<file path="src/rtl/uart_pkg.sv">
// uart_pkg: shared UART state encoding and oversampling constants for rx and tx.
package uart_pkg;
  typedef enum logic [2:0] {IDLE, START, DATA, PARITY, STOP, WAIT_IDLE} uart_rx_state_t;
  localparam int OVS        = 32;
  localparam int SAMPLE_LO  = 15;
  localparam int SAMPLE_MID = 16;
  localparam int SAMPLE_HI  = 17;
endpackage

</file>
<file path="src/rtl/uart_rx_sync.sv">
// uart_rx_sync: RXD metastability chain with falling-edge detect, idles high.
module uart_rx_sync #(
  parameter int SYNC_STAGES = 2
) (
  input  logic CLK,
  input  logic RST,
  input  logic rxd_i,
  output logic rxd_o,
  output logic fall_o
);
  logic [SYNC_STAGES-1:0] sync_q;
  logic                   prev_q;
  always_ff @(posedge CLK or negedge RST)
    if (!RST) begin
      sync_q <= '1;
      prev_q <= 1'b1;
    end else begin
      sync_q <= {sync_q[SYNC_STAGES-2:0], rxd_i};
      prev_q <= sync_q[SYNC_STAGES-1];
    end
  assign rxd_o  = sync_q[SYNC_STAGES-1];
  assign fall_o = prev_q & ~rxd_o;
endmodule

</file>
<file path="src/rtl/uart_rx_oversample.sv">
// uart_rx_oversample: x32 oversampling UART receiver with one-entry valid/ready output.
// Optional parity checking is enabled by defining UART_RX_PARITY_EN.
module uart_rx_oversample
  import uart_pkg::*;
#(
  parameter int DATA_BITS   = 8,
  parameter int SYNC_STAGES = 2
) (
  input  logic                 CLK,
  input  logic                 RST,
  input  logic                 BAUD_TICK_X32,
  input  logic                 EN,
  input  logic                 RXD,
  output logic [DATA_BITS-1:0] RX_DATA,
  output logic                 RX_VALID,
  input  logic                 RX_READY,
  output logic                 FRAME_ERR,
`ifdef UART_RX_PARITY_EN
  input  logic                 PARITY_ODD,
  output logic                 PARITY_ERR,
`endif
  output logic                 OVERRUN
);
  uart_rx_state_t       state_q, state_d;
  logic [4:0]           tick_q, tick_d;
  logic [3:0]           bit_q, bit_d;
  logic [1:0]           smp_q, smp_d;
  logic [DATA_BITS-1:0] shift_q, shift_d, data_q, data_d;
  logic                 valid_q, valid_d, ferr_q, ferr_d, ovr_q, ovr_d;
  logic                 rxd_s, fall, maj, commit, wrap, load, take;
`ifdef UART_RX_PARITY_EN
  logic                 pbad_q, pbad_d, perr_q, perr_d;
`endif

  uart_rx_sync #(.SYNC_STAGES(SYNC_STAGES)) u_sync (
    .CLK   (CLK),
    .RST   (RST),
    .rxd_i (RXD),
    .rxd_o (rxd_s),
    .fall_o(fall)
  );

  assign commit = BAUD_TICK_X32 && tick_q == 5'(SAMPLE_HI);
  assign wrap   = BAUD_TICK_X32 && tick_q == 5'(OVS - 1);
  assign smp_d  = {(BAUD_TICK_X32 && tick_q == 5'(SAMPLE_MID)) ? rxd_s : smp_q[1],
                   (BAUD_TICK_X32 && tick_q == 5'(SAMPLE_LO))  ? rxd_s : smp_q[0]};
  // Third vote is the live synced sample taken on the commit tick itself.
  assign maj    = (smp_q[0] & smp_q[1]) | (rxd_s & (smp_q[0] | smp_q[1]));

  always_comb begin
    state_d = state_q;
    tick_d  = BAUD_TICK_X32 ? tick_q + 5'd1 : tick_q;
    bit_d   = bit_q;
    shift_d = shift_q;
    ferr_d  = 1'b0;
    load    = 1'b0;
`ifdef UART_RX_PARITY_EN
    pbad_d  = pbad_q;
    perr_d  = 1'b0;
`endif
    case (state_q)
      IDLE:
        if (fall) begin
          state_d = START;
          tick_d  = '0;
`ifdef UART_RX_PARITY_EN
          pbad_d  = 1'b0;
`endif
        end
      START:
        if (commit && maj) state_d = IDLE;
        else if (wrap) begin
          state_d = DATA;
          bit_d   = '0;
        end
      DATA: begin
        if (commit) shift_d = {maj, shift_q[DATA_BITS-1:1]};
        if (wrap) bit_d = bit_q + 4'd1;
        if (wrap && bit_q == 4'(DATA_BITS - 1))
`ifdef UART_RX_PARITY_EN
          state_d = PARITY;
`else
          state_d = STOP;
`endif
      end
`ifdef UART_RX_PARITY_EN
      PARITY: begin
        if (commit) begin
          perr_d = maj != (^shift_q ^ PARITY_ODD);
          pbad_d = perr_d;
        end
        if (wrap) state_d = STOP;
      end
`endif
      STOP:
        if (commit) begin
          state_d = maj ? IDLE : WAIT_IDLE;
          ferr_d  = ~maj;
`ifdef UART_RX_PARITY_EN
          load    = maj & ~pbad_q;
`else
          load    = maj;
`endif
        end
      WAIT_IDLE:
        if (rxd_s) state_d = IDLE;
      default:
        state_d = IDLE;
    endcase
    if (!EN) begin
      state_d = IDLE;
      ferr_d  = 1'b0;
      load    = 1'b0;
`ifdef UART_RX_PARITY_EN
      perr_d  = 1'b0;
`endif
    end
  end

  // A full, undrained holding register keeps the old byte and flags the loss.
  assign ovr_d   = load & valid_q & ~RX_READY;
  assign take    = load & ~ovr_d;
  assign valid_d = take | (valid_q & ~RX_READY);
  assign data_d  = take ? shift_q : data_q;

  always_ff @(posedge CLK or negedge RST)
    if (!RST) begin
      state_q <= IDLE;
      tick_q  <= '0;
      bit_q   <= '0;
      smp_q   <= '1;
      shift_q <= '1;
      data_q  <= '0;
      valid_q <= 1'b0;
      ferr_q  <= 1'b0;
      ovr_q   <= 1'b0;
    end else begin
      state_q <= state_d;
      tick_q  <= tick_d;
      bit_q   <= bit_d;
      smp_q   <= smp_d;
      shift_q <= shift_d;
      data_q  <= data_d;
      valid_q <= valid_d;
      ferr_q  <= ferr_d;
      ovr_q   <= ovr_d;
    end

`ifdef UART_RX_PARITY_EN
  always_ff @(posedge CLK or negedge RST)
    if (!RST) begin
      pbad_q <= 1'b0;
      perr_q <= 1'b0;
    end else begin
      pbad_q <= pbad_d;
      perr_q <= perr_d;
    end
  assign PARITY_ERR = perr_q;
`endif

  assign RX_DATA   = data_q;
  assign RX_VALID  = valid_q;
  assign FRAME_ERR = ferr_q;
  assign OVERRUN   = ovr_q;
endmodule

</file>
<file path="config.mk">
export PLATFORM = ihp-sg13g2
export DESIGN_NAME = uart_rx_oversample
export DESIGN_NICKNAME = d
export VERILOG_FILES = /design/src/rtl/uart_pkg.sv /design/src/rtl/uart_rx_sync.sv /design/src/rtl/uart_rx_oversample.sv
export SDC_FILE = /design/constraint.sdc
export NUM_CORES = 1
export LEC_CHECK = 0
export BUFFER_PORTS_ARGS = -buffer_cell sg13g2_buf_2
export CAP_MARGIN = 25
export CORE_MARGIN = 25
export CORE_UTILIZATION = 55
export CTS_CLUSTER_DIAMETER = 50
export DETAILED_ROUTE_END_ITERATION = 6
export HOLD_SLACK_MARGIN = 0.02
export PLACE_DENSITY_LB_ADDON = 0.08
export SETUP_SLACK_MARGIN = 0.5
export SYNTH_ARGS = -nofsm -noshare
export SYNTH_HDL_FRONTEND = slang
export SYNTH_SLANG_ARGS = --single-unit
</file>
<file path="constraint.sdc">
create_clock -name CLK -period 1.4 [get_ports CLK]
set_clock_uncertainty 0.1 [all_clocks]
set_input_delay 0.14 -clock CLK [delete_from_list [all_inputs] [get_ports CLK]]
set_output_delay 0.14 -clock CLK [all_outputs]
set_load 0.05 [all_outputs]
</file>
Word level (Yosys, flattened, before mapping)
Index checks and enable logic that the tools add are counted.
- add/sub/neg operators: 2
- equality and inequality tests: 17
- muxes and demuxes: 22
- bitwise logic cells: 14
- reductions and logical operators: 11
- operator list (operator ; count):
    two-way mux 3 bit ; 8
    == test 5 bit (second input constant) ; 3
    two-way mux 5 bit ; 3
    one-hot mux 3 bit (5 select lines) ; 1
    two-way mux 4 bit ; 3
    != test 3 bit (second input constant) ; 3
    one-hot mux 4 bit (2 select lines) ; 1
    bitwise AND 1 bit ; 7
    == test 3 bit (second input constant) ; 2
    logical AND 1 bit ; 6
    two-way mux 1 bit ; 6
    != test 2 bit (second input constant) ; 3
    adder 5 x 1 -> 5 bit (second input constant) ; 1
    == test 5 x 4 -> 1 bit (second input constant) ; 1
    AND reduction 5 bit ; 1
    adder 4 x 1 -> 4 bit (second input constant) ; 1
    == test 4 x 3 -> 1 bit (second input constant) ; 1
    != test 4 bit (second input constant) ; 1
    NOT 1 bit ; 4
    AND reduction 4 bit ; 1
    == test 3 x 1 -> 1 bit (second input constant) ; 1
    == test 3 x 2 -> 1 bit (second input constant) ; 1
    logical NOT 3 bit ; 1
    != test 3 x 2 -> 1 bit (second input constant) ; 1
    other kinds (3) ; 5
- bits in registers: 36
- input bits: 6
- output and inout port bits: 11
- word-level logic and storage cells: 78

Depth between registers and ports, before layout
Gate-level depths: netlist of the first run.
- depth in word-level cells: 11
- gate-level depth with buffers: 8
- gate-level depth less buffers: 5

Modules after synthesis
Synthesis of the first run repeated with hierarchy kept, for this count alone.
- cell total of the unflattened synthesis: 150
- area total of the unflattened synthesis: 2928.4 µm²
- by module, submodules not included (module ; instances ; cells each ; area an instance (µm²)):
    uart_rx_oversample ; 1 ; 144 ; 2757.9
    uart_rx_sync ; 1 ; 6 ; 170.6

Worst setup path before layout of the first run
Ideal clock, no wire load.
- path type: reg2reg
- start: register tick_q[3]
- end: register state_q[1]
- setup time: 122 ps
- data arrival time: 1089 ps
- data required time: 1178 ps
- setup slack: 89 ps
- stages on the path, launching flop included: 6
- cell sequence: dfrbpq_1 nand2b_2 nor4_1 a21oi_2 a221oi_1 mux2_1
- word-level cells in the longest chain between the ends: 6
- elaborated cells on any way between the ends: 13
- classes of those cells: eq/ne (5); mux (3); reduce/logical (5)
- ends and longest elaborated chain (item ; line ; source):
    from (decl) ; uart_rx_oversample.sv:25 ; logic [4:0] tick_q, tick_d;
    from (signal assigned) ; uart_rx_oversample.sv:139 ; tick_q <= tick_d;
    == test 5 bit ; uart_rx_oversample.sv:43 ; assign commit = BAUD_TICK_X32 && tick_q == 5'(SAMPLE_HI);
    logical AND 1 bit ; uart_rx_oversample.sv:43 ;
    logical AND 1 bit ; uart_rx_oversample.sv:71 ; if (commit && maj) state_d = IDLE;
    two-way mux 3 bit ; uart_rx_oversample.sv:71 ;
    one-hot mux 3 bit (5 select lines) ; uart_rx_oversample.sv:61 ; case (state_q)
    two-way mux 3 bit ; uart_rx_oversample.sv:110 ; if (!EN) begin
    to (signal assigned) ; uart_rx_oversample.sv:138 ; state_q <= state_d;
    to (decl) ; uart_rx_oversample.sv:24 ; uart_rx_state_t state_q, state_d;
Several ways; a longest one is shown, not always the timed one.
A chain may end at the register's enable or synchronous reset.

Final worst setup path of the first run
- start: register tick_q[0]
- end: register data_q[7] (netlist: RX_DATA[7])
- word-level cells in the longest chain between the ends: 9
- ends and longest elaborated chain (item ; line ; source):
    == test 5 bit (*) ; uart_rx_oversample.sv:43 ;
    logical AND 1 bit (*) ; uart_rx_oversample.sv:43 ;
    two-way mux 1 bit (*) ; uart_rx_oversample.sv:96 ; if (commit) begin
    two-way mux 1 bit (*) ; uart_rx_oversample.sv:61 ;
    two-way mux 1 bit (*) ; uart_rx_oversample.sv:110 ;
    bitwise AND 1 bit (2 in series) ; uart_rx_oversample.sv:121 ; assign ovr_d = load & valid_q & ~RX_READY;
    NOT 1 bit ; uart_rx_oversample.sv:122 ; assign take = load & ~ovr_d;
    bitwise AND 1 bit (*) ; uart_rx_oversample.sv:122 ;
    to (signal assigned) ; uart_rx_oversample.sv:143 ; data_q <= data_d;
    to (decl) ; uart_rx_oversample.sv:28 ; logic [DATA_BITS-1:0] shift_q, shift_d, data_q, data_d;
Every way passes the cells marked *; elsewhere a longest branch is shown, timed or not.

==> results of run 1 <==
## worst paths after layout
kind                               endpoint  slack [ns]             start
max                              RX_DATA[7]        0.12         tick_q[0]
min                                 OVERRUN        0.05          RX_READY
max reg2reg                      RX_DATA[7]        0.12         tick_q[0]
min reg2reg                u_sync.sync_q[1]        0.10  u_sync.sync_q[0]
max in group asynchronous          smp_q[1]        0.81               RST
min in group asynchronous         tick_q[4]        0.06               RST
## cell usage after synthesis
| library cell | number |
|---|---|
| a21o_1 | 4 |
| a21oi_1 | 4 |
| a21oi_2 | 1 |
| a221oi_1 | 1 |
| and2_1 | 5 |
| and3_1 | 3 |
| and4_1 | 1 |
| buf_1 | 2 |
| buf_2 | 2 |
| buf_8 | 1 |
| dfrbpq_1 | 36 |
| inv_1 | 5 |
| mux2_1 | 12 |
| nand2_1 | 20 |
| nand2_2 | 2 |
| nand2b_1 | 7 |
| nand2b_2 | 1 |
| nand3_1 | 9 |
| nand4_1 | 2 |
| nor2_1 | 11 |
| nor2b_1 | 2 |
| nor3_1 | 2 |
| nor4_1 | 3 |
| nor4_2 | 1 |
| o21ai_1 | 13 |
| or3_1 | 1 |
| xnor2_1 | 1 |
| xor2_1 | 3 |
## per-layer routing
layer	up-vias	part of all wire [%]	GRT usage, %
Metal1	699	-	-
Metal2	625	57	13.2
Metal3	29	40	6.77
Metal4	0	2.2	0
Metal5	-	0	0
## cell type report
class	instances	area (sq um)	area share (%)
inverter	5	27.2	0.722
clock buffer	12	152	4.04
clock inverter	4	21.8	0.578
sequential	36	1780	47.2
multi-input combinational	109	1210	32.0
timing repair buffer	61	581	15.4
## power groups by stage
stage / sequential, mW / combinational, mW / clock (mW)
after CTS: 1.53 / 0.281 / 0.524
after floorplan: 1.53 / 0.173 / 0
after detailed placement: 1.55 / 0.226 / 0
after global routing: 1.53 / 0.374 / 0.571
final: 1.52 / 0.343 / 0.520
after global placement: 1.54 / 0.220 / 0
## cell families (layout without fill, tap and decap cells)
group | after synthesis | count (layout) | synth area share (%)
xor+xnor | 4 | 4 | 1.94
simple gates | 70 | 70 | 21.1
buf+inv | 10 | 82 | 2.79
mux | 12 | 12 | 7.29
compound gates | 23 | 23 | 7.84
flops | 36 | 36 | 59.1
## worst reg2reg max path, delay by kind of cell (launching register included)
family,cells,stage delay (ns)
flops,1,0.22
simple gates,3,0.38
buf+inv,3,0.36
compound gates,1,0.09
## stage by stage
stage	setup slack [ns]	instances	util, %	power (mW)
6_report	0.118	227	71.9	2.39
5_1_grt	0.0572	227	71.9	2.47
4_1_cts	0.140	211	69.3	2.34
3_5_place_dp	0.0364	182	62.0	1.77
3_3_place_gp	0.0964	182	62.0	1.76
2_1_floorplan	0.117	155	-	1.71
## registers in the layout, summed over array words and instances, names as in the netlist
| signal | flops |
|---|---|
| RX_VALID | 1 |
| FRAME_ERR | 1 |
| RX_DATA | 8 |
| u_sync.prev_q | 1 |
| u_sync.sync_q | 2 |
| bit_q | 4 |
| smp_q | 2 |
| state_q | 3 |
| shift_q | 8 |
| OVERRUN | 1 |
| tick_q | 5 |
## repair_timing
action                     CTS  global route
hold buffers                 1             0
setup endpoints to repair   33            33
pin swaps                    8             9
setup buffers               12            16
resized for setup           21             8
hold endpoints to repair     1             0
==> results.ini, run 1 <==
[global_route]
track_usage_pct=4.79
grt_pass1_wl_microns=8260
antenna_found_initial=0
grt_pass1_vias=1299
overflow=0
grt_max_degree=9

[critical_path]
required_ns=1.39
crit_top_cell=buf_4
slowest_delay_ns=0.22
cp-start-kind=flop
path_buf_inv=3
cp_num_cells=7
endpoint_kind=flop
worstSetupPathType=flop to flop
r2r_cells=7
cp_cell_sequence=nand2_2, nor4_2, buf_2, nand4_1, buf_4, buf_4, o21ai_1
cp.arrival_ns=1.27
crit_slowest_cell=dfrbpq_2
crit_family=simple AND/OR/NAND/NOR gates
cp_max_fo=6

[cells_and_area]
finish.instance_area_sq_um=3770
synthToLayoutAreaGrowth_pct=26.2
insertedDiodeCount=0
fin_nets=228
layout_common_cells=buf_1, dfrbpq_1, buf_2
fillers=222
layout_commonest_cell=buf_1
drive_gt1_share_pct=30.8

[synth]
ys_types=28
ys_top_cells_by_area=dfrbpq_1, mux2_1, nand2_1
syn_nets=161
synth.ff_latch_count=36
yosysTopAreaCell=dfrbpq_1
seq_area_frac_synth_pct=59.1
syn_inst=155
netlist_area_sq_um=2990
synth_top_area_share_pct=59.1
yosys_warnings=1
syn_area_per_cell_sq_um=19.3

[floorplanning]
die_width_microns=124
core_sq_um=5240
start_util_pct=57.0
io_pins=17
die_h_microns=124
design.die.area_sq_um=15300
rows=19
n_tap_cell=0

[power]
switching_share_pct=19.4
p_clk_share_pct=21.8
p_leak_nw=118
internal_power_mw=1.92
pwr-share-comb_pct=14.4
ir_worst_vdd_v=0.00857
p_sw_mw=0.464
p_per_area_nw_per_um2=634
power_frac_seq_pct=63.8

[detailed_routing]
wl_metal2_microns=3100
drt-vias-per-instance=5.96
wl_metal4_microns=116
wl_microns=5390
remaining_drc_errors=0
wl_per_cell_microns=23.7
num_vias=1353
ant_nets=0
wl_metal3_microns=2180
drt_pass1_iterations=4
drtIter0Drc=133

[timing]
slew_violations=0
timing.final.hold_violations=0
fin_crit_ns=1.28
fmax_ghz=0.780
fin_hold_ws_ns=0.0481
drv_fanout=0
fin_crit_sh_pct=91.6
worst_pin_slew_ns=0.253
fin_setup_tns_ns=0
setup_viol=0
grt_setup_unrepaired=true
slew_headroom_pct=89.9

[clock_network]
cts-root-buf=buf_4
clockBufferDepth=2
cts_sinks=36
cts_tree=done
cts_buffers=9
clk_pin_slew_ns=0.04
h-tree-depth=3
insertion_delay_ns=0.22

[worst_hold_path]
whs_path_depth=3
holdCritPathClass=input port to flop

[flow_run]
cap_violations=0

[place]
place_hpwl_microns=3470
routabilityCongestion=0.470
portBuffers=16
postPlaceCellArea_sq_um=3250

[status]
outcome=finished clean

Power figures use the tool's default switching activity.
==> run 2, diff against run 1 <==
RECOVER_POWER = 50   (was default)
==> run 2 against run 1 <==
  * Wire length is essentially flat
  * Critical endpoint is now RX_DATA[0]
  * Die area is the same
  * Utilization shrank 0.14 points
  * Critical path depth is the same
  * Fmax grew 1.0%
  * Register-to-register slack is essentially flat
  * Global-route usage is the same
  * Highest routed layer is now Metal5
  * First-iteration DRC count shrank 0.75%
  * Worst hold slack lost 0.0019 ns
  * Non-clock buffer count is the same
  * Total power is essentially flat
  * Combinational power is essentially flat
==> results.ini, run 2 (synthesized netlist as in run 1, its figures left out) <==
[global_route]
grt_pass1_vias=1299  ; unchanged
track_usage_pct=4.79  ; unchanged
grt_max_degree=9  ; unchanged
antenna_found_initial=0  ; unchanged
grt_pass1_wl_microns=8260  ; unchanged
overflow=0  ; unchanged

[clock_network]
clockBufferDepth=2  ; unchanged
insertion_delay_ns=0.22  ; about the same
cts_buffers=9  ; unchanged
cts_tree=done
cts_sinks=36  ; unchanged
clk_pin_slew_ns=0.05  ; about the same
cts-root-buf=buf_4
h-tree-depth=3  ; unchanged

[floorplanning]
design.die.area_sq_um=15300  ; unchanged
die_h_microns=124  ; unchanged
rows=19  ; unchanged
die_width_microns=124  ; unchanged
core_sq_um=5240  ; unchanged
n_tap_cell=0  ; unchanged
io_pins=17  ; unchanged
start_util_pct=57.0  ; unchanged

[worst_hold_path]
holdCritPathClass=input port to flop
hp-start=RX_READY
hold_end=OVERRUN
whs_path_depth=3  ; unchanged

[cells_and_area]
fin_cells=227  ; unchanged
drive_gt1_share_pct=29.1  ; -1.8 points
fin_nets=228  ; unchanged
insertedDiodeCount=0  ; unchanged
layout_common_cells=buf_1, dfrbpq_1, buf_2
fillers=224  ; +0.90%
layout_commonest_cell=buf_1
synthToLayoutAreaGrowth_pct=25.9

[timing]
fin_crit_ns=1.27  ; -0.0132 ns
worst_pin_slew_ns=0.254  ; +0.00146 ns
fin_hold_ws_ns=0.0462  ; -0.00191 ns
setup_viol=0  ; unchanged
slew_violations=0  ; unchanged
fmax_ghz=0.788  ; +1.0%
fin_setup_tns_ns=0  ; unchanged
timing.final.hold_violations=0  ; unchanged
drv_fanout=0  ; unchanged
fin_crit_sh_pct=90.7  ; -0.94 points
grt_setup_unrepaired=true
slew_headroom_pct=89.9  ; about the same

[status]
outcome=finished clean

[critical_path]
cp.arrival_ns=1.25  ; -0.02 ns
cp_max_fo=5  ; -1
r2r-start=tick_q[3]
cp-start-kind=flop
required_ns=1.39  ; about the same
r2r-end=RX_DATA[0]
endpoint_kind=flop
regToRegSetupSlack_ns=0.13  ; about the same
r2r_cells=7  ; unchanged
worstSetupPathType=flop to flop

[detailed_routing]
drtIter0Drc=132  ; -0.75%
ant_nets=0  ; unchanged
remaining_drc_errors=0  ; unchanged
wl_microns=5390  ; about the same
drt-vias-per-instance=6.00  ; +0.59%
drt_pass1_iterations=4  ; unchanged
num_vias=1361  ; +0.59%
wl_per_cell_microns=23.8  ; about the same

[power]
p_per_area_nw_per_um2=635  ; +0.15%
ir_worst_vdd_v=0.00857  ; about the same
p_leak_nw=118  ; -0.26%
p_total_mw=2.39  ; about the same

[place]
place_hpwl_microns=3470  ; unchanged
dp.cells=182  ; unchanged
routabilityCongestion=0.470  ; unchanged
portBuffers=16  ; unchanged

[flow_run]
cap_violations=0  ; unchanged

-- run 2: changes by cell type in the layout (fill, tap and decap cells not counted) --
cell and change:
buf_2 -3, dfrbpq_2 -1, buf_1 +3, dfrbpq_1 +1
-- run 2: worst max path at each step --
stage | cells after the start | from | to | slack, ns
after floorplan | 5 | tick_q[3] | state_q[1] | 0.12
after global placement | 5 | tick_q[3] | state_q[1] | 0.1
after detailed placement | 6 | BAUD_TICK_X32 | state_q[1] | 0.04
after CTS | 6 | tick_q[3] | state_q[1] | 0.14
after global routing | 7 | tick_q[0] | RX_DATA[6] | 0.06
final | 7 | tick_q[3] | RX_DATA[0] | 0.13
-- run 2: through the flow --
step	util (%)	area, sq um	setup WS (ns)
after detailed placement	62.0	3250	0.0364
after CTS	69.3	3630	0.140
after floorplan	-	3050	0.117
final	71.8	3760	0.131
after global placement	62.0	3250	0.0964
after global routing	71.8	3760	0.0572
-- run 2: repair_timing --
item                                   in CTS  in global routing
resized for setup                          21                  8
endpoints found under the hold margin       1                  0
pin swaps                                   8                  9
hold buffers                                1                  0
gates cloned                                0                  0
setup endpoints to repair                  33                 33
setup buffers                              12                 16
-- run 2: area by class of cell --
cell class                 count  area [sq um]  share of cell area, %
multi-input combinational    109          1210                   32.1
clock inverter                 4          21.8                  0.579
timing repair buffer          61           575                   15.3
sequential                    36          1780                   47.3
clock buffer                  12           152                   4.05
inverter                       5          27.2                  0.724
-- run 2: worst max-delay path: stages, from the launching register on --
cell	delay (ns)
dfrbpq_2	0.19
nand2b_2	0.12
nor4_2	0.16
buf_2	0.14
nand4_1	0.12
buf_4	0.13
buf_2	0.08
o21ai_1	0.10
-- run 2: per-layer routing --
layer	global-route usage [%]	share of wire (%)	vias up	wire (microns)
Metal1	-	-	698	-
Metal2	13.2	57	626	3070
Metal3	6.77	40	34	2170
Metal4	0	2.4	3	131
Metal5	0	0.37	-	20
-- run 2: power breakdown --
| part | internal [mW] | switching [mW] | total (mW) |
|---|---|---|---|
| combinational | 0.179 | 0.163 | 0.342 |
| clock | 0.268 | 0.252 | 0.521 |
| sequential | 1.47 | 0.0488 | 1.52 |
==> run 3, diff against run 2 <==
BUFFER_PORTS_ARGS = default   (was -buffer_cell sg13g2_buf_2)
DONT_BUFFER_PORTS = 1   (was default)
==> run 3 against run 2 <==
  * The run now ends with hold timing unresolved
  * Global-route usage decreased by 0.20 points
  * Via count decreased by 5.5%
  * Worst setup slack got worse by 0.050 ns
  * Total power decreased by 1.1%
  * First-iteration DRC count decreased by 32%
  * Sequential cell count unchanged
  * Clock power decreased by 4%
  * Sequential share of layout area increased by 0.60 points
  * Die area unchanged
  * Utilization decreased by 0.90 points
  * Worst hold slack got worse by 0.13 ns
  * Critical path type unchanged
  * Largest cell class unchanged
  * Highest routed layer is now Metal4
==> results.ini, run 3 (synthesized netlist as in run 1, its figures left out) <==
[status]
outcome=finished with violations
violations=hold timing

[timing]
worst_pin_slew_ns=0.259  ; +0.00443 ns
fin_setup_tns_ns=0  ; unchanged
slew_violations=0  ; unchanged
grt_setup_unrepaired=true
drv_fanout=0  ; unchanged
setup_viol=0  ; unchanged
fmax_ghz=0.758  ; -3.8%
fin_hold_ws_ns=-0.0858  ; -0.132 ns
fin_crit_ns=1.32  ; +0.0503 ns
fin_crit_sh_pct=94.2  ; +3.6 points
slew_headroom_pct=89.7  ; -0.18 points
timing.final.hold_violations=38  ; +38

[power]
p_leak_nw=121  ; +2.7%
p_per_area_nw_per_um2=635  ; +0.11%
internal_power_mw=1.93  ; +0.38%
p_total_mw=2.36  ; -1.1%
p_clk_share_pct=21.3  ; -0.5 points
power_frac_seq_pct=64.7  ; +0.9 points
p_sw_mw=0.430  ; -7.4%
ir_worst_vdd_v=0.00472  ; -45%
switching_share_pct=18.2  ; -1.2 points
pwr-share-comb_pct=14.0  ; -0.3 points

[floorplanning]
die_width_microns=124  ; unchanged
io_pins=17  ; unchanged
die_h_microns=124  ; unchanged
core_sq_um=5240  ; unchanged
start_util_pct=57.0  ; unchanged
design.die.area_sq_um=15300  ; unchanged
rows=19  ; unchanged
n_tap_cell=0  ; unchanged

[cells_and_area]
finish.utilization_pct=70.9  ; -0.90 points
fillers=232  ; +3.6%
fin_nets=209  ; -8.3%
drive_gt1_share_pct=30.8  ; +1.7 points
layout_commonest_cell=dfrbpq_1
insertedDiodeCount=0  ; unchanged
layout_common_cells=dfrbpq_1, buf_1, nand2_2
synthToLayoutAreaGrowth_pct=24.4

[detailed_routing]
wl_metal2_microns=2710  ; -12%
drt_pass1_iterations=4  ; unchanged
num_vias=1286  ; -5.5%
wl_metal4_microns=198  ; +51%
wl_metal3_microns=2060  ; -5.1%
dr.max_layer_used=Metal4
drt-vias-per-instance=6.18  ; +3.1%
remaining_drc_errors=0  ; unchanged
wl_microns=4970  ; -7.9%
drtIter0Drc=90  ; -32%
ant_nets=0  ; unchanged
wl_per_cell_microns=23.9  ; +0.49%

[worst_hold_path]
holdCritPathClass=input port to asynchronous set/reset pin

[clock_network]
cts_buffers=9  ; unchanged
cts_sinks=36  ; unchanged
cts_tree=done
cts-root-buf=buf_4
clk_pin_slew_ns=0.04  ; about the same
clockBufferDepth=2  ; unchanged
insertion_delay_ns=0.22  ; about the same
h-tree-depth=3  ; unchanged

[critical_path]
cp_max_fo=3  ; -2
worstSetupPathType=flop to flop
endpoint_kind=flop
r2r-start=tick_q[3]
required_ns=1.40  ; about the same
startpoint=tick_q[3]
cp-start-kind=flop
cp.arrival_ns=1.32  ; +0.07 ns

[global_route]
grt_pass1_vias=1267  ; -2.5%
track_usage_pct=4.59  ; -0.20 points
antenna_found_initial=0  ; unchanged
grt_max_degree=37  ; +28
grt_pass1_wl_microns=7880  ; -4.6%
overflow=0  ; unchanged

[place]
portBuffers=0  ; -16
routabilityCongestion=0.466  ; -0.83%
place_hpwl_microns=3000  ; -14%

[flow_run]
cap_violations=0  ; unchanged

-- run 3: cell count changes in the layout (fill, tap and decap cells not counted), sizes merged --
cell	previous run	this run
buf	72	49
dlygate4sd3	1	5
-- run 3: worst paths after layout --
kind / cells after the start / end / slack [ns]
worst max-delay path: 7 / state_q[2] / 0.08
worst max register to register: 7 / state_q[2] / 0.08
max in group asynchronous: 0 / bit_q[2] / 1.25
worst min-delay path: 0 / bit_q[1] / -0.09
worst min register to register: 0 / u_sync.sync_q[1] / 0.10
min in group CLK: 2 / OVERRUN / -0.03
-- run 3: metal layers --
metal	vias up	global-route usage [%]
Metal1	663	-
Metal2	581	11.6
Metal5	-	0
Metal3	42	7.16
Metal4	0	0.119
-- run 3: power groups by stage --
stage / Sequential (mW) / Clock (mW) / Combinational (mW)
2_1_floorplan: 1.53 / 0 / 0.173
3_3_place_gp: 1.54 / 0 / 0.200
3_5_place_dp: 1.54 / 0 / 0.204
4_1_cts: 1.52 / 0.516 / 0.282
5_1_grt: 1.53 / 0.559 / 0.356
6_report: 1.53 / 0.502 / 0.330
-- run 3: through the flow --
step	hold WS (ns)	area [sq um]	cells	setup slack, ns
after floorplan	0.0836	3050	155	0.117
after global placement	0.0838	3060	160	0.0970
after detailed placement	0.0888	3060	160	0.0618
after CTS	-0.0792	3570	195	0.166
after global routing	-0.102	3710	208	0.00528
final	-0.0858	3710	208	0.0806
-- run 3: worst max-delay path, cell delays in order (launching register included) --
cell,delay [ns]
dfrbpq_2,0.18
nand2b_2,0.11
buf_2,0.10
nor4_2,0.14
a21oi_2,0.09
a221oi_1,0.18
buf_2,0.14
mux2_1,0.16
-- run 3: final cells by class --
type                       instances  area [sq um]  share of cell area (%)
sequential                        36          1780                    47.9
inverter                           5          27.2                   0.733
timing repair buffer              42           497                    13.4
multi-input combinational        109          1240                    33.3
clock buffer                      12           152                    4.10
clock inverter                     4          21.8                   0.586
-- run 3: timing repair --
| action | in CTS | in global routing |
|---|---|---|
| hold buffers | 3 | 2 |
| pin swaps | 13 | 9 |
| endpoints found under the hold margin | 43 | 42 |
| setup endpoints to repair | 33 | 34 |
| setup buffers | 16 | 11 |
| gates resized for setup | 32 | 8 |
